`src/rtl/cpu_pkg.sv`:
```
// Shared opcode map, flag struct and instruction field layout for cpu_core.
// Setting the MUL_EN macro makes opcode 001101 (MUL) an ALU operation.
package cpu_pkg;

   localparam int DATA_W      = 16;
   localparam int DEST_MSB    = 11;
   localparam int DEST_LSB    = 8;
   localparam int LOAD_LEN_W  = 8;
   localparam int STORE_LEN_W = 6;

   localparam logic [5:0] OP_NOP   = 6'b000000;
   localparam logic [5:0] OP_ADD   = 6'b000001;
   localparam logic [5:0] OP_SUB   = 6'b000010;
   localparam logic [5:0] OP_AND   = 6'b000011;
   localparam logic [5:0] OP_OR    = 6'b000100;
   localparam logic [5:0] OP_XOR   = 6'b000101;
   localparam logic [5:0] OP_NOT   = 6'b000110;
   localparam logic [5:0] OP_LSL   = 6'b000111;
   localparam logic [5:0] OP_LSR   = 6'b001000;
   localparam logic [5:0] OP_CMP   = 6'b001001;
   localparam logic [5:0] OP_MOV   = 6'b001010;
   localparam logic [5:0] OP_INC   = 6'b001011;
   localparam logic [5:0] OP_DEC   = 6'b001100;
   localparam logic [5:0] OP_MUL   = 6'b001101;
   localparam logic [5:0] OP_LOAD  = 6'b010000;
   localparam logic [5:0] OP_STORE = 6'b010001;
   localparam logic [5:0] OP_PUSH  = 6'b010010;
   localparam logic [5:0] OP_POP   = 6'b010011;

   typedef struct packed {
      logic zero;
      logic negative;
      logic carry;
      logic overflow;
   } flags_t;

   typedef enum logic [0:0] {
      ST_IDLE     = 1'b0,
      ST_POP_PEND = 1'b1
   } stack_state_e;

   function automatic logic is_alu_op(input logic [5:0] op);
      logic r;
      case (op)
         OP_ADD, OP_SUB, OP_AND, OP_OR, OP_XOR, OP_NOT, OP_LSL,
         OP_LSR, OP_CMP, OP_MOV, OP_INC, OP_DEC: r = 1'b1;
`ifdef MUL_EN
         OP_MUL:                                 r = 1'b1;
`endif
         default:                                r = 1'b0;
      endcase
      return r;
   endfunction

endpackage

```
`src/rtl/cpu_alu.sv`:
```
// Combinational ALU: result and zero/negative/carry/overflow flags for ACC op imm.
// The MUL path exists only when MUL_EN is defined.
module cpu_alu
   import cpu_pkg::*;
(
   input  logic [5:0]        op,
   input  logic [DATA_W-1:0] a,
   input  logic [DATA_W-1:0] b,
   output logic [DATA_W-1:0] result,
   output flags_t            flags
);

   logic [DATA_W-1:0] w_opb;
   logic [DATA_W-1:0] w_res;
   logic [DATA_W:0]   w_wide;
   logic              w_carry;
   logic              w_ovf;
`ifdef MUL_EN
   logic [2*DATA_W-1:0] w_prod;
`endif

   // INC/DEC reuse the adder/subtractor with a constant one operand
   always_comb begin
      w_opb = b;
      if ((op == OP_INC) || (op == OP_DEC)) begin
         w_opb = 16'h0001;
      end else begin
         w_opb = b;
      end
   end

   // Operation select with per-family carry/overflow rules
   always_comb begin
      w_res   = 16'h0000;
      w_wide  = 17'h00000;
      w_carry = 1'b0;
      w_ovf   = 1'b0;
`ifdef MUL_EN
      w_prod  = 32'h0000_0000;
`endif
      case (op)
         OP_ADD, OP_INC: begin
            w_wide  = {1'b0, a} + {1'b0, w_opb};
            w_res   = w_wide[DATA_W-1:0];
            w_carry = w_wide[DATA_W];
            w_ovf   = (a[15] == w_opb[15]) && (w_res[15] != a[15]);
         end
         OP_SUB, OP_CMP, OP_DEC: begin
            w_res   = a - w_opb;
            w_carry = (a < w_opb);
            w_ovf   = (a[15] != w_opb[15]) && (w_res[15] != a[15]);
         end
         OP_AND: w_res = a & b;
         OP_OR:  w_res = a | b;
         OP_XOR: w_res = a ^ b;
         OP_NOT: w_res = ~a;
         OP_MOV: w_res = b;
         // Spare bit above/below the word catches the last bit shifted out
         OP_LSL: begin
            w_wide  = {1'b0, a} << b[3:0];
            w_res   = w_wide[DATA_W-1:0];
            w_carry = w_wide[DATA_W];
         end
         OP_LSR: begin
            w_wide  = {a, 1'b0} >> b[3:0];
            w_res   = w_wide[DATA_W:1];
            w_carry = w_wide[0];
         end
`ifdef MUL_EN
         OP_MUL: begin
            w_prod  = {16'h0000, a} * {16'h0000, b};
            w_res   = w_prod[DATA_W-1:0];
            w_carry = |w_prod[2*DATA_W-1:DATA_W];
         end
`endif
         default: begin
            w_res   = 16'h0000;
            w_carry = 1'b0;
            w_ovf   = 1'b0;
         end
      endcase
   end

   assign result         = w_res;
   assign flags.zero     = (w_res == 16'h0000);
   assign flags.negative = w_res[DATA_W-1];
   assign flags.carry    = w_carry;
   assign flags.overflow = w_ovf;

endmodule

```
`src/rtl/cpu_core.sv`:
```
// Execute/control core: accumulator, stack pointer, flags and registered strobes.
// Define MUL_EN to enable the MUL opcode (001101); otherwise it executes as NOP.
module cpu_core
   import cpu_pkg::*;
#(
   parameter logic [15:0] STACK_TOP  = 16'hFFFF,
   parameter logic [15:0] STACK_BASE = 16'hFF00
)(
   input  logic        clk,
   input  logic        rst,
   input  logic [15:0] imm,
   input  logic [15:0] instr,
   input  logic [5:0]  opcode,
   output logic [7:0]  readLen,
   output logic        reg_write_en,
   output logic [3:0]  reg_dest,
   output logic [5:0]  writeData,
   output logic        writeEnable,
   output logic        push,
   output logic        pop,
   output logic        pop_done,
   output logic [15:0] dafa_in,
   output logic [15:0] address,
   output logic        alu_done,
   output logic [15:0] alu_out,
   output logic        zero,
   output logic        negative,
   output logic        carry,
   output logic        overflow
);

   logic [15:0]  r_acc;
   logic [15:0]  r_sp;
   flags_t       r_flags;
   stack_state_e r_state;
   stack_state_e w_state_nxt;

   logic [15:0] w_alu_res;
   flags_t      w_alu_flags;
   logic        w_push_ok;
   logic        w_pop_ok;

   logic [15:0] w_acc_nxt;
   logic [15:0] w_sp_nxt;
   flags_t      w_flags_nxt;
   logic [7:0]  w_read_len_nxt;
   logic        w_rwe_nxt;
   logic [3:0]  w_dest_nxt;
   logic [5:0]  w_wdata_nxt;
   logic        w_we_nxt;
   logic        w_push_nxt;
   logic        w_pop_nxt;
   logic        w_pop_done_nxt;
   logic [15:0] w_dafa_nxt;
   logic [15:0] w_addr_nxt;
   logic        w_alu_done_nxt;
   logic [15:0] w_alu_out_nxt;

   cpu_alu u_alu (
      .op     (opcode),
      .a      (r_acc),
      .b      (imm),
      .result (w_alu_res),
      .flags  (w_alu_flags)
   );

   assign w_push_ok = (r_sp != STACK_BASE);
   assign w_pop_ok  = (r_sp != STACK_TOP);

   // Stack FSM state register: remembers that a pop completes next cycle
   always_ff @(posedge clk) begin
      if (rst) begin
         r_state <= ST_IDLE;
      end else begin
         r_state <= w_state_nxt;
      end
   end

   // Stack FSM next state
   always_comb begin
      w_state_nxt = ST_IDLE;
      if ((opcode == OP_POP) && w_pop_ok) begin
         w_state_nxt = ST_POP_PEND;
      end else begin
         w_state_nxt = ST_IDLE;
      end
   end

   // Stack FSM output: completion pulse independent of the following opcode
   always_comb begin
      case (r_state)
         ST_POP_PEND: w_pop_done_nxt = 1'b1;
         ST_IDLE:     w_pop_done_nxt = 1'b0;
         default:     w_pop_done_nxt = 1'b0;
      endcase
   end

   // Instruction decode into next architectural state and next output values
   always_comb begin
      w_acc_nxt      = r_acc;
      w_sp_nxt       = r_sp;
      w_flags_nxt    = r_flags;
      w_read_len_nxt = 8'h00;
      w_rwe_nxt      = 1'b0;
      w_dest_nxt     = reg_dest;
      w_wdata_nxt    = 6'h00;
      w_we_nxt       = 1'b0;
      w_push_nxt     = 1'b0;
      w_pop_nxt      = 1'b0;
      w_dafa_nxt     = dafa_in;
      w_addr_nxt     = address;
      w_alu_done_nxt = 1'b0;
      w_alu_out_nxt  = alu_out;
      if (is_alu_op(opcode)) begin
         w_flags_nxt    = w_alu_flags;
         w_alu_out_nxt  = w_alu_res;
         w_alu_done_nxt = 1'b1;
         // CMP only updates flags and alu_out
         if (opcode != OP_CMP) begin
            w_acc_nxt  = w_alu_res;
            w_rwe_nxt  = 1'b1;
            w_dest_nxt = instr[DEST_MSB:DEST_LSB];
         end else begin
            w_acc_nxt  = r_acc;
         end
      end else begin
         case (opcode)
            OP_LOAD: begin
               w_addr_nxt     = imm;
               w_read_len_nxt = instr[LOAD_LEN_W-1:0];
               w_rwe_nxt      = 1'b1;
               w_dest_nxt     = instr[DEST_MSB:DEST_LSB];
            end
            OP_STORE: begin
               w_addr_nxt  = imm;
               w_dafa_nxt  = r_acc;
               w_wdata_nxt = instr[STORE_LEN_W-1:0];
               w_we_nxt    = 1'b1;
            end
            OP_PUSH: begin
               if (w_push_ok) begin
                  w_sp_nxt    = r_sp - 16'h0001;
                  w_addr_nxt  = r_sp - 16'h0001;
                  w_dafa_nxt  = r_acc;
                  w_wdata_nxt = 6'd2;
                  w_we_nxt    = 1'b1;
                  w_push_nxt  = 1'b1;
               end else begin
                  w_sp_nxt    = r_sp;
               end
            end
            OP_POP: begin
               if (w_pop_ok) begin
                  w_sp_nxt       = r_sp + 16'h0001;
                  w_addr_nxt     = r_sp;
                  w_read_len_nxt = 8'd2;
                  w_pop_nxt      = 1'b1;
               end else begin
                  w_sp_nxt       = r_sp;
               end
            end
            default: begin
               w_acc_nxt = r_acc;
            end
         endcase
      end
   end

   // Architectural registers and registered outputs
   always_ff @(posedge clk) begin
      if (rst) begin
         r_acc        <= 16'h0000;
         r_sp         <= STACK_TOP;
         r_flags      <= '0;
         readLen      <= 8'h00;
         reg_write_en <= 1'b0;
         reg_dest     <= 4'h0;
         writeData    <= 6'h00;
         writeEnable  <= 1'b0;
         push         <= 1'b0;
         pop          <= 1'b0;
         pop_done     <= 1'b0;
         dafa_in      <= 16'h0000;
         address      <= 16'h0000;
         alu_done     <= 1'b0;
         alu_out      <= 16'h0000;
      end else begin
         r_acc        <= w_acc_nxt;
         r_sp         <= w_sp_nxt;
         r_flags      <= w_flags_nxt;
         readLen      <= w_read_len_nxt;
         reg_write_en <= w_rwe_nxt;
         reg_dest     <= w_dest_nxt;
         writeData    <= w_wdata_nxt;
         writeEnable  <= w_we_nxt;
         push         <= w_push_nxt;
         pop          <= w_pop_nxt;
         pop_done     <= w_pop_done_nxt;
         dafa_in      <= w_dafa_nxt;
         address      <= w_addr_nxt;
         alu_done     <= w_alu_done_nxt;
         alu_out      <= w_alu_out_nxt;
      end
   end

   assign zero     = r_flags.zero;
   assign negative = r_flags.negative;
   assign carry    = r_flags.carry;
   assign overflow = r_flags.overflow;

endmodule

```
`config.mk`:
```
export PLATFORM = asap7
export DESIGN_NAME = cpu_core
export DESIGN_NICKNAME = d
export VERILOG_FILES = /design/src/rtl/cpu_pkg.sv /design/src/rtl/cpu_alu.sv /design/src/rtl/cpu_core.sv
export SDC_FILE = /design/constraint.sdc
export NUM_CORES = 1
export LEC_CHECK = 0
export BUFFER_PORTS_ARGS = -buffer_cell BUFx2_ASAP7_75t_R
export CORE_UTILIZATION = 45
export CORNER = BC
export DETAILED_ROUTE_END_ITERATION = 8
export GPL_TIMING_DRIVEN = 0
export PLACE_DENSITY = 0.67
export RECOVER_POWER = 100
export SYNTH_ARGS = -nofsm -noshare
export SYNTH_HDL_FRONTEND = slang
export SYNTH_SLANG_ARGS = --single-unit
```
`constraint.sdc`:
```
# times in ps, capacitances in fF
create_clock -name clk -period 599 [get_ports clk]
set_input_delay 29.95 -clock clk [delete_from_list [all_inputs] [get_ports clk]]
set_output_delay 29.95 -clock clk [all_outputs]
set_load 0.5 [all_outputs]
```
==> impl_summary.log, run 1 <==
[metrics] mean routed wirelength per cell: 3.02 um
[metrics] final period utilization: 0.777
[metrics] Clock Root Buffer: BUFx4_ASAP7_75t_R
[metrics] HPWL after detailed placement: 3800 um
[metrics] number of failing hold endpoints at the final stage: 0
[metrics] post-synthesis to final-layout area growth: 9.96%
[metrics] post-synthesis sequential element count: 108
[metrics] leakage power figure: 114 nW
[metrics] Core Box Area: 328 um2
[metrics] worst-path fanout max: 10
[metrics] area leader, netlist: DFFHQNx1_ASAP7_75t_R
[metrics] global-route wire length before repair: 7010 um
[metrics] initial cell density of the core: 0.454
[metrics] Max Cap Violations: 0
[metrics] min-delay worst type: in2reg
[metrics] PnR worst setup slack: 133 ps
[metrics] clk_skew: 6.37 ps
[metrics] Initial DRT Pass Iterations: 4
[metrics] classification of the worst setup path: in2reg
[metrics] worst slew margin relative to its limit: 0.774
[metrics] post-synthesis cell count: 1334
[metrics] Final GP Congestion: 0.676
[metrics] routed wire length: 4860 um
[metrics] Cell Count, Final, Fillers Out: 1610
[metrics] hold buffers post-CTS: 20
[metrics] num rows: 67
[metrics] number of global-route vias before repair: 11873
[metrics] cell with the most instances after synthesis: AO21x1_ASAP7_75t_R
[metrics] launching instance or port of the critical path: opcode[0]
[metrics] combined area of all synthesized cells: 149 um2
[metrics] launching point of the worst reg2reg path: r_acc[0]
[metrics] Post-DRT Antenna Nets: 0
[metrics] Startpoint Class: input port
[metrics] largest net degree at the start of global routing: 19
[metrics] total of fill cells in the finished design: 1763
[metrics] I/O pin cnt: 116
[metrics] Die Wd: 20.2 um
[metrics] Cell Chain, Critical Path: BUFx2, NAND2x1, OR2x2, BUFx2, AO21x1, BUFx2, BUFx2, AO21x1, FAx1, AND2x2, MAJx2, OA21x2, AO31x2, OA21x2, OR3x1, OA221x2, OAI21x1, OR5x1, NOR3x1, AO32x2
[metrics] number of placed cells counting well taps: 1575
[metrics] Clock Tree Buf Depth: 2
[metrics] cells taking the most area after synthesis: DFFHQNx1_ASAP7_75t_R (21%), OA211x2_ASAP7_75t_R (8.8%), AO21x1_ASAP7_75t_R (8.5%)
[metrics] count of pins over their slew limit: 0
[metrics] DR vias/cell: 8.77
[metrics] number of distinct library cells after synthesis: 49
[metrics] global-route total usage across every layer: 0.139
[metrics] RSZ-0062 raised after global routing: false
[metrics] sequential share of the synthesized area: 0.211
[metrics] number of setup buffers added after CTS: 0
[metrics] pre-CTS setup slack: 127 ps
[metrics] WHS: 1.67 ps
[metrics] Design Power: 0.727 mW
[metrics] Placed Area: 161 um2
[metrics] Fmax: 2150 MHz
[metrics] asr flop ratio synth: 0
[metrics] type of destination of the critical path: register
[metrics] WP data required: 651 ps
[metrics] via count of the routed design: 14114
[metrics] top post-synthesis cells by count: AO21x1_ASAP7_75t_R (145), INVx1_ASAP7_75t_R (135), OA211x2_ASAP7_75t_R (113)
[metrics] synthesized net count: 1375
[metrics] clock transition at the registers of the reported paths: 26 ps
[metrics] Fin Setup TNS: 0 ps
[metrics] Diodes inserted: 0
[metrics] Clock Latency Late Sink: 56 ps
[metrics] start point of the worst hold path: instr[1]
[metrics] Pwr per Cell Area: 4440 nW/um2
[metrics] final setup violation count: 0
[metrics] total of warnings raised by yosys: 1
[metrics] CTS buffer count: 9
[metrics] number of gates resized after CTS: 0
[metrics] TritonCTS clock tree: built
[metrics] share of the core filled with cells in the final layout: 0.499
[metrics] number of I/O port buffers: 107
[metrics] net count of the finished layout: 1513
[metrics] clock tree sinks: 108
[metrics] mean instance size in the synthesized netlist: 0.112 um2
[metrics] vertical extent of the die: 20.2 um
[metrics] grt total ovfl: 0
[metrics] DRC violations left: 0
[metrics] Worst path slowest cell: OA221x2_ASAP7_75t_R
[metrics] final instance area: 164 um2
[metrics] fraction of final layout cells with drive strength greater than 1: 0.454
[metrics] area of the die: 408 um2
[metrics] predominant post-synthesis flop cell: DFFHQNx1_ASAP7_75t_R
[metrics] worst slew pin tran: 72.4 ps
[metrics] result of the run: finished, final reports clean
[metrics] DRC violation total after the first TritonRoute iteration: 496
[metrics] worst path arrival time: 518 ps
[metrics] cell repeated most along the worst path: BUFx2_ASAP7_75t_R
[metrics] Yosys top cell area share: 0.211
[metrics] H-tree levels: 3
[metrics] maximum cell stage delay along the critical path: 35 ps
[metrics] crit path time final: 466 ps
[metrics] worst vdd rail ir drop: 2170 uV
==> path summary, 6_finish.rpt <==
kind,end,slack [ps],cells past startpoint
min reg2reg,pop_done,34,1
max reg2reg,zero,196,15
max,zero,133,20
min,writeData[1],2,3
==> cell usage in the layout, fill, tap and decap left out, types with 7 or more instances in the layout <==
cell                  count
AND3x1_ASAP7_75t_R       26
AO21x1_ASAP7_75t_R      146
BUFx4_ASAP7_75t_R        10
OR4x1_ASAP7_75t_R        19
OA22x2_ASAP7_75t_R       11
OA221x2_ASAP7_75t_R       7
OR5x1_ASAP7_75t_R        12
OR2x2_ASAP7_75t_R        53
AOI21x1_ASAP7_75t_R      24
BUFx2_ASAP7_75t_R       243
XNOR2x2_ASAP7_75t_R      18
DFFHQNx1_ASAP7_75t_R    108
OAI22x1_ASAP7_75t_R       7
AO221x1_ASAP7_75t_R      20
OR3x1_ASAP7_75t_R        75
OA21x2_ASAP7_75t_R       94
OAI21x1_ASAP7_75t_R      25
AO32x1_ASAP7_75t_R       36
AO22x1_ASAP7_75t_R       10
INVx1_ASAP7_75t_R       135
OA211x2_ASAP7_75t_R     113
NOR2x1_ASAP7_75t_R       44
AND2x2_ASAP7_75t_R       76
NAND2x1_ASAP7_75t_R      78
AND4x1_ASAP7_75t_R       16
==> cell families after synthesis <==
logic type | Yosys count | share of synthesized area
flops | 108 | 0.211
fa+ha+maj | 7 | 0.00665
compound gates | 522 | 0.399
xor+xnor | 23 | 0.0248
buf+inv | 261 | 0.106
simple gates | 413 | 0.253
==> where the power goes <==
part | total (mW) | internal (mW) | switching, mW
sequential | 0.290 | 0.284 | 0.00582
combinational | 0.259 | 0.120 | 0.139
clock | 0.178 | 0.0759 | 0.102
==> final cells by class <==
class	count	area (um2)	area share
Buffer	125	9.52	0.0581
Clock buffer	11	1.59	0.00969
Clock inverter	4	0.452	0.00276
Inverter	136	5.96	0.0364
Multi-Input combinational cell	965	102	0.621
Sequential cell	108	31.5	0.192
Tap cell	134	3.91	0.0238
Timing Repair Buffer	127	9.26	0.0565
==> metal layers <==
| layer | GRT usage | routed length [um] | up-vias |
|---|---|---|---|
| M7 | 0 | 0 | - |
| M6 | 0 | 7 | 0 |
| M5 | 0.0293 | 171 | 4 |
| M4 | 0.0512 | 762 | 195 |
| M3 | 0.283 | 2330 | 1359 |
| M2 | 0.312 | 1590 | 7465 |
| M1 | - | - | 5091 |
==> critical path: cells and delay by family <==
kind                       cells  cell delay (ps)
adders and majority gates      2               45
buffers and inverters          4              104
and+or+nand+nor                6              150
AOI/OAI and AO/OA              8              175
==> flip-flops by register name, indices dropped and copies added (netlist names), 4 cells and up <==
| signal | flops |
|---|---|
| r_acc | 16 |
| reg_dest | 4 |
| r_sp | 16 |
| address | 16 |
| alu_out | 16 |
| writeData | 6 |
| readLen | 8 |
| dafa_in | 16 |
No activity file was read; power rests on OpenSTA's default activity.
==> inputs of run 2 (changes only) <==
--- a/config.mk
+++ b/config.mk
@@ -5,6 +5,7 @@
 export SDC_FILE = /design/constraint.sdc
 export NUM_CORES = 1
 export LEC_CHECK = 0
+export ABC_AREA = 1
 export BUFFER_PORTS_ARGS = -buffer_cell BUFx2_ASAP7_75t_R
 export CORE_UTILIZATION = 45
 export CORNER = BC
==> constraint.sdc (replaced) <==
# times in ps, capacitances in fF
create_clock -name clk -period 454 [get_ports clk]
set_input_delay 22.7 -clock clk [delete_from_list [all_inputs] [get_ports clk]]
set_output_delay 22.7 -clock clk [all_outputs]
set_load 0.5 [all_outputs]
==> impl_summary.log, run 2 <==
[metrics] post-synthesis sequential element count: 108 (unchanged)
[metrics] grt total ovfl: 0 (unchanged)
[metrics] sequential share of the synthesized area: 0.205 (-0.00662)
[metrics] I/O pin cnt: 116 (unchanged)
[metrics] number of I/O port buffers: 110 (+2.8%)
[metrics] M3 global-route usage: 0.236 (-0.0463)
[metrics] number of cells traversed by the worst register-to-register path: 14 (-1)
[metrics] proportion of power drawn by combinational gates: 0.347 (-0.009)
[metrics] num rows: 68 (+1.5%)
[metrics] Worst path slowest cell: FAx1_ASAP7_75t_R
[metrics] mean routed wirelength per cell: 2.49 um (-18%)
[metrics] crit path time final: 392 ps
[metrics] CP Depth: 19 (-5.0%)
[metrics] leakage power figure: 115 nW (+1.0%)
[metrics] DRC violation total after the first TritonRoute iteration: 241 (-51%)
[metrics] fraction of final layout cells with drive strength greater than 1: 0.284 (-0.170)
[metrics] sequential power share: 0.414 (+0.015)
[metrics] area of the die: 420 um2 (+2.9%)
[metrics] area leader, netlist: DFFHQNx1_ASAP7_75t_R
[metrics] Initial DRT Pass Iterations: 4 (unchanged)
[metrics] cells taking the most area after synthesis: DFFHQNx1_ASAP7_75t_R (20%), NAND2x1_ASAP7_75t_R (11%), NOR2x1_ASAP7_75t_R (9.3%)
[metrics] post-synthesis to final-layout area growth: 9.36%
[metrics] post-synthesis cell count: 1424 (+6.7%)
[metrics] final period utilization: 0.863
[metrics] CTS buffer count: 9 (unchanged)
[metrics] total of warnings raised by yosys: 1 (unchanged)
[metrics] worst slew pin tran: 88.7 ps (+16.3 ps)
[metrics] initial cell density of the core: 0.455 (+0.00103)
[metrics] Top Usage Layer GRT: M2
[metrics] via count of the routed design: 13044 (-7.6%)
[metrics] worst-path fanout max: 10 (unchanged)
[metrics] combined area of all synthesized cells: 154 um2 (+3.2%)
[metrics] result of the run: finished, final reports clean
[metrics] most common cell after layout, fill and taps aside: INVx1_ASAP7_75t_R
[metrics] TritonCTS clock tree: built
[metrics] global-route total usage across every layer: 0.121 (-0.0182)
[metrics] cell-internal power: 0.569 mW (+19%)
[metrics] routed wire length: 4230 um (-13%)
[metrics] WP data required: 505 ps (-146 ps)
[metrics] Final GP Congestion: 0.647 (-4.2%)
[metrics] worst vdd rail ir drop: 2050 uV (-5.6%)
[metrics] Yosys top cell area share: 0.205 (-0.00662)
[metrics] number of gates resized after CTS: 0 (unchanged)
[metrics] number of distinct library cells after synthesis: 38 (-22%)
[metrics] Die Wd: 20.5 um (+1.4%)
[metrics] final setup violation count: 0 (unchanged)
[metrics] clock transition at the registers of the reported paths: 23 ps (-3 ps)
[metrics] type of destination of the critical path: register
[metrics] classification of the worst setup path: in2reg
[metrics] Core Box Area: 338 um2 (+3.0%)
[metrics] critical path buffer and inverter count: 3 (-1)
[metrics] asr flop ratio synth: 0 (unchanged)
[metrics] sequential standard cell area: 31.5 um2 (unchanged)
[metrics] share of the core filled with cells in the final layout: 0.498 (-0.00158)
[metrics] WHS Path Cells: 4 (+1)
[metrics] synthesized net count: 1465 (+6.5%)
[metrics] M2 GRT Util: 0.288 (-0.0234)
[metrics] maximum cell stage delay along the critical path: 59 ps (+24 ps)
[metrics] number of failing hold endpoints at the final stage: 0 (unchanged)
[metrics] Clock Root Buffer: BUFx4_ASAP7_75t_R
[metrics] min-delay worst type: in2reg
[metrics] number of global-route vias before repair: 11247 (-5.3%)
[metrics] largest net degree at the start of global routing: 18 (-1)
[metrics] count of pins over their slew limit: 0 (unchanged)
[metrics] cell repeated most along the worst path: NOR2x1_ASAP7_75t_R
[metrics] worst slew margin relative to its limit: 0.723 (-0.0510)
[metrics] vertical extent of the die: 20.5 um (+1.4%)
[metrics] switching part of the total: 0.371 (+0.0306)
[metrics] Fmax: 2550 MHz
[metrics] most used cells in the layout excluding fill and tap cells: INVx1_ASAP7_75t_R (208), BUFx2_ASAP7_75t_R (200), NAND2x1_ASAP7_75t_R (187), NOR2x1_ASAP7_75t_R (167), AO21x1_ASAP7_75t_R (120)
[metrics] total of fill cells in the finished design: 1850 (+4.9%)
[metrics] RSZ-0062 raised after global routing: false
[metrics] top post-synthesis cells by count: INVx1_ASAP7_75t_R (208), NAND2x1_ASAP7_75t_R (185), NOR2x1_ASAP7_75t_R (164)
[metrics] H-tree levels: 3 (unchanged)
[metrics] Post-DRT Antenna Nets: 0 (unchanged)
[metrics] area taken by multi-input logic gates: 107 um2 (+4.9%)
[metrics] clock power share: 0.239 (-0.006)
[metrics] Diodes inserted: 0 (unchanged)
[metrics] global-route wire length before repair: 6240 um (-11%)
[metrics] Pwr per Cell Area: 5380 nW/um2 (+21%)
[metrics] cell with the most instances after synthesis: INVx1_ASAP7_75t_R
[metrics] Fin Setup TNS: 0 ps (unchanged)
[metrics] Startpoint Class: input port
[metrics] M4 usage in global routing: 0.0331 (-0.0181)
[metrics] sw power: 0.335 mW (+36%)
[metrics] Cell Chain, Critical Path: BUFx2, NOR2x1, NAND2x1, NOR2x2, NOR2x1, BUFx2, BUFx2, NAND2x1, FAx1, OAI21x1, NOR3x1, OAI21x1, NOR2x1, NAND2x1, NOR3x1, NAND3x1, NOR2x1, NAND3x1, OAI21x1
[metrics] DRC violations left: 0 (unchanged)
[metrics] Max Cap Violations: 0 (unchanged)
[metrics] Clock Latency Late Sink: 54 ps (-2 ps)
[metrics] clk_skew: 5.59 ps (-0.776 ps)
[metrics] Clock Tree Buf Depth: 2 (unchanged)
[metrics] mean instance size in the synthesized netlist: 0.108 um2 (-3.3%)
[metrics] net count of the finished layout: 1602 (+5.9%)
[metrics] category of cells accounting for the largest share of critical-path delay: simple AND/OR/NAND/NOR gates
[metrics] clock tree sinks: 108 (unchanged)
[metrics] predominant post-synthesis flop cell: DFFHQNx1_ASAP7_75t_R
[metrics] worst path arrival time: 443 ps (-75 ps)
[metrics] HPWL after detailed placement: 3500 um (-7.8%)
[metrics] DR vias/cell: 7.66 (-13%)
## run 2: cell count changes in the layout (fill, tap and decap cells not counted), moves of 72 or more
| cell | previous run | this run |
|---|---|---|
| INVx1_ASAP7_75t_R | 135 | 208 |
| AOI21x1_ASAP7_75t_R | 24 | 102 |
| NOR2x1_ASAP7_75t_R | 44 | 167 |
| OA211x2_ASAP7_75t_R | 113 | 24 |
| OR3x1_ASAP7_75t_R | 75 | 0 |
| NAND2x1_ASAP7_75t_R | 78 | 187 |
| OAI21x1_ASAP7_75t_R | 25 | 97 |
## run 2: per-stage QoR
step           hold slack, ps  setup WS (ps)  instance area, um2  total power, mW  std cells
5_1_grt                 0.308           54.9                 168            0.927       1702
3_3_place_gp             33.1           82.7                 166            0.698       1670
2_1_floorplan            22.7            138                 154            0.645       1424
4_1_cts                 0.919            113                 169            0.905       1702
6_report                 2.63           62.3                 168            0.905       1702
3_5_place_dp             33.1           80.6                 166            0.700       1670
## run 2: final timing paths
check | startpoint | slack, ps | end
hold reg to reg | r_state | 33 | pop_done
setup reg to reg | r_sp[0] | 107 | address[13]
hold / removal | instr[6] | 3 | readLen[6]
setup / recovery | opcode[4] | 62 | zero
## run 2: repair_timing
| item | CTS | global route |
|---|---|---|
| hold endpoints to repair | 14 | 0 |
| hold buffers | 16 | 0 |
| setup buffers | 0 | 0 |
## run 2: power by group through the flow
stage	sequential, mW	combinational [mW]	clock (mW)
after floorplan	0.389	0.256	0
after global placement	0.390	0.308	0
after detailed placement	0.390	0.310	0
after CTS	0.375	0.314	0.216
after global routing	0.375	0.325	0.226
final	0.375	0.314	0.216
## run 2: metal layers
metal  share of wire  routed length (um)
M3              0.47                1970
M7                 0                   0
M2              0.37                1580
M6           0.00094                   4
M4              0.12                 527
M5             0.037                 156
## run 2: area by class of cell
type	instances	area share
Multi-Input combinational cell	1029	0.634
Buffer	75	0.0341
Clock inverter	4	0.00217
Inverter	212	0.0554
Sequential cell	108	0.187
Timing Repair Buffer	126	0.0546
Clock buffer	12	0.00892
Tap cell	136	0.0236
## run 2: tightest hold or removal path, delay by kind of cell
family | cells | cell delay (ps)
simple gates | 1 | 10
buf+inv | 3 | 35
## run 2: cell families after synthesis
group,count (synthesis),synth area share
simple gates,512,0.317
compound gates,486,0.347
buf+inv,287,0.0997
flops,108,0.205
xor+xnor,23,0.0240
fa+ha+maj,8,0.00729
==> inputs of run 3 (changes only) <==
--- a/config.mk
+++ b/config.mk
@@ -7,11 +7,13 @@
 export LEC_CHECK = 0
 export ABC_AREA = 1
 export BUFFER_PORTS_ARGS = -buffer_cell BUFx2_ASAP7_75t_R
+export CELL_PAD_IN_SITES_DETAIL_PLACEMENT = 1
+export CELL_PAD_IN_SITES_GLOBAL_PLACEMENT = 1
 export CORE_UTILIZATION = 45
 export CORNER = BC
 export DETAILED_ROUTE_END_ITERATION = 8
 export GPL_TIMING_DRIVEN = 0
-export PLACE_DENSITY = 0.67
+export PLACE_DENSITY = 0.83
 export RECOVER_POWER = 100
 export SYNTH_ARGS = -nofsm -noshare
 export SYNTH_HDL_FRONTEND = slang
==> impl_summary.log, run 3 (synthesized netlist as in run 2, its figures left out) <==
[metrics] DR vias/cell: 7.77 (+1.4%)
[metrics] M4 wire length: 533 um (+1.1%)
[metrics] H-tree levels: 3 (unchanged)
[metrics] number of I/O port buffers: 110 (unchanged)
[metrics] HPWL after detailed placement: 3760 um (+7.3%)
[metrics] mean routed wirelength per cell: 2.72 um (+9.5%)
[metrics] Clock Root Buffer: BUFx4_ASAP7_75t_R
[metrics] Clock Tree Buf Depth: 2 (unchanged)
[metrics] Startpoint Class: input port
[metrics] Design Power: 0.923 mW (+2.1%)
[metrics] fraction of final layout cells with drive strength greater than 1: 0.290 (+0.00653)
[metrics] CTS buffer count: 9 (unchanged)
[metrics] vertical extent of the die: 20.5 um (unchanged)
[metrics] maximum cell stage delay along the critical path: 42 ps (-17 ps)
[metrics] classification of the worst setup path: in2reg
[metrics] post-synthesis to final-layout area growth: 10.2%
[metrics] DRC violations left: 0 (unchanged)
[metrics] total of fill cells in the finished design: 2558 (+38%)
[metrics] clk_skew: 5.54 ps (-0.0472 ps)
[metrics] wire length on M2: 1720 um (+9.0%)
[metrics] Core Box Area: 338 um2 (unchanged)
[metrics] num rows: 68 (unchanged)
[metrics] final period utilization: 0.856 (-0.00689)
[metrics] pre-CTS setup slack: 76.5 ps (-4.09 ps)
[metrics] Initial DRT Pass Iterations: 4 (unchanged)
[metrics] WHS Path Cells: 4 (unchanged)
[metrics] launching point of the worst reg2reg path: r_sp[0]
[metrics] via count of the routed design: 13332 (+2.2%)
[metrics] worst vdd rail ir drop: 2000 uV (-2.1%)
[metrics] net count of the finished layout: 1615 (+0.81%)
[metrics] Final GP Congestion: 0.645 (-0.40%)
[metrics] Pwr per Cell Area: 5440 nW/um2 (+1.3%)
[metrics] M3 WL: 2300 um (+17%)
[metrics] Diodes inserted: 0 (unchanged)
[metrics] leakage power figure: 116 nW (+0.77%)
[metrics] number of cells traversed by the worst register-to-register path: 14 (unchanged)
[metrics] worst-path fanout max: 10 (unchanged)
[metrics] min-delay worst type: in2reg
[metrics] Max Cap Violations: 0 (unchanged)
[metrics] initial cell density of the core: 0.455 (unchanged)
[metrics] Die Wd: 20.5 um (unchanged)
[metrics] TritonCTS clock tree: built
[metrics] most common cell after layout, fill and taps aside: BUFx2_ASAP7_75t_R
[metrics] number of global-route vias before repair: 12196 (+8.4%)
[metrics] Fin Setup TNS: 0 ps (unchanged)
[metrics] WP data required: 507 ps (+2 ps)
[metrics] worst slew pin tran: 89.7 ps (+0.981 ps)
[metrics] Cell Count, Final, Fillers Out: 1715 (+0.76%)
[metrics] type of destination of the critical path: register
[metrics] r2r setup slk: 102 ps (-5 ps)
[metrics] count of pins over their slew limit: 0 (unchanged)
[metrics] PnR worst setup slack: 65.4 ps (+3.13 ps)
[metrics] worst slew margin relative to its limit: 0.720 (-0.00307)
[metrics] worst r2r dst: address[12]
[metrics] DRC violation total after the first TritonRoute iteration: 287 (+19%)
[metrics] worst path arrival time: 442 ps (about the same)
[metrics] number of gates resized after CTS: 0 (unchanged)
[metrics] result of the run: finished, final reports clean
[metrics] area of the die: 420 um2 (unchanged)
[metrics] Worst Hold End: writeData[3]
[metrics] number of failing hold endpoints at the final stage: 0 (unchanged)
[metrics] RSZ-0062 raised after global routing: false
[metrics] largest net degree at the start of global routing: 20 (+2)
[metrics] Worst path slowest cell: NAND2x1_ASAP7_75t_R
[metrics] Fmax: 2570 MHz (+0.81%)
[metrics] hold buffers post-CTS: 29 (+13)
[metrics] number of placed cells counting well taps: 1670 (unchanged)
[metrics] grt total ovfl: 0 (unchanged)
[metrics] crit path time final: 389 ps (-3.13 ps)
[metrics] Post-DRT Antenna Nets: 0 (unchanged)
[metrics] global-route wire length before repair: 6840 um (+9.6%)
[metrics] I/O pin cnt: 116 (unchanged)
[metrics] start point of the worst hold path: instr[3]
[metrics] share of the core filled with cells in the final layout: 0.502 (+0.00397)
[metrics] global-route total usage across every layer: 0.133 (+0.0124)
[metrics] most used cells in the layout excluding fill and tap cells: BUFx2_ASAP7_75t_R (211), INVx1_ASAP7_75t_R (208), NAND2x1_ASAP7_75t_R (187), NOR2x1_ASAP7_75t_R (166), AO21x1_ASAP7_75t_R (120)
[metrics] final setup violation count: 0 (unchanged)
[metrics] number of setup buffers added after CTS: 0 (unchanged)
[metrics] Clock Latency Late Sink: 55 ps (about the same)
[metrics] clock tree sinks: 108 (unchanged)
[metrics] routed wire length: 4670 um (+10%)
[metrics] Cell Chain, Critical Path: BUFx2, NOR2x1, NAND2x1, NOR2x2, NOR2x1, BUFx2, BUFx2, NAND2x1, FAx1, AOI21x1, OAI21x1, OAI21x1, AND2x2, OAI21x1, NOR2x1, NAND3x1, NOR2x1, NAND3x1, OAI21x1
[metrics] clock transition at the registers of the reported paths: 24 ps (about the same)
run 3: critical path, delay by kind of cell:
family	cells	cell delay, ps
AO/OA/AOI/OAI	5	70
AND/OR/NAND/NOR	10	213
adder cells (fa/ha/maj)	1	34
buffers and inverters	3	88
run 3: stage by stage:
step / area, um2 / hold slack [ps]
2_1_floorplan: 154 / 22.7
3_3_place_gp: 166 / 33.1
3_5_place_dp: 166 / 33.5
4_1_cts: 170 / 0.268
5_1_grt: 170 / 2.50
6_report: 170 / 3.83
run 3: power by group:
part | total (mW) | switching [mW] | internal (mW)
sequential | 0.375 | 0.00457 | 0.371
combinational | 0.319 | 0.208 | 0.111
clock | 0.229 | 0.140 | 0.0893
run 3: per-layer routing:
layer / GRT usage / vias to the layer above / share of wire
M6: 0 / 0 / 0.00021
M1: - / 4987 / -
M3: 0.283 / 844 / 0.49
M5: 0.0238 / 2 / 0.025
M2: 0.308 / 7395 / 0.37
M4: 0.0279 / 104 / 0.11
M7: 0 / - / 0
run 3: layout make-up:
class	instances	area [um2]	area share
sequential	108	31.5	0.186
tap	136	3.97	0.0234
inverter	212	9.33	0.0550
clock inverter	5	0.816	0.00481
clock buffer	11	1.39	0.00816
multi-input combinational	1029	107	0.629
buffer	75	5.74	0.0339
timing repair buffer	139	10.1	0.0597
run 3: worst max path at each step:
stage	from	endpoint	slack [ps]	depth (start not counted)
finish	opcode[4]	zero	65	19
global placement	opcode[4]	zero	82	19
global route	opcode[4]	zero	55	19
floorplan	opcode[4]	zero	138	20
CTS	r_sp[0]	address[11]	110	14
detailed placement	opcode[4]	zero	77	19
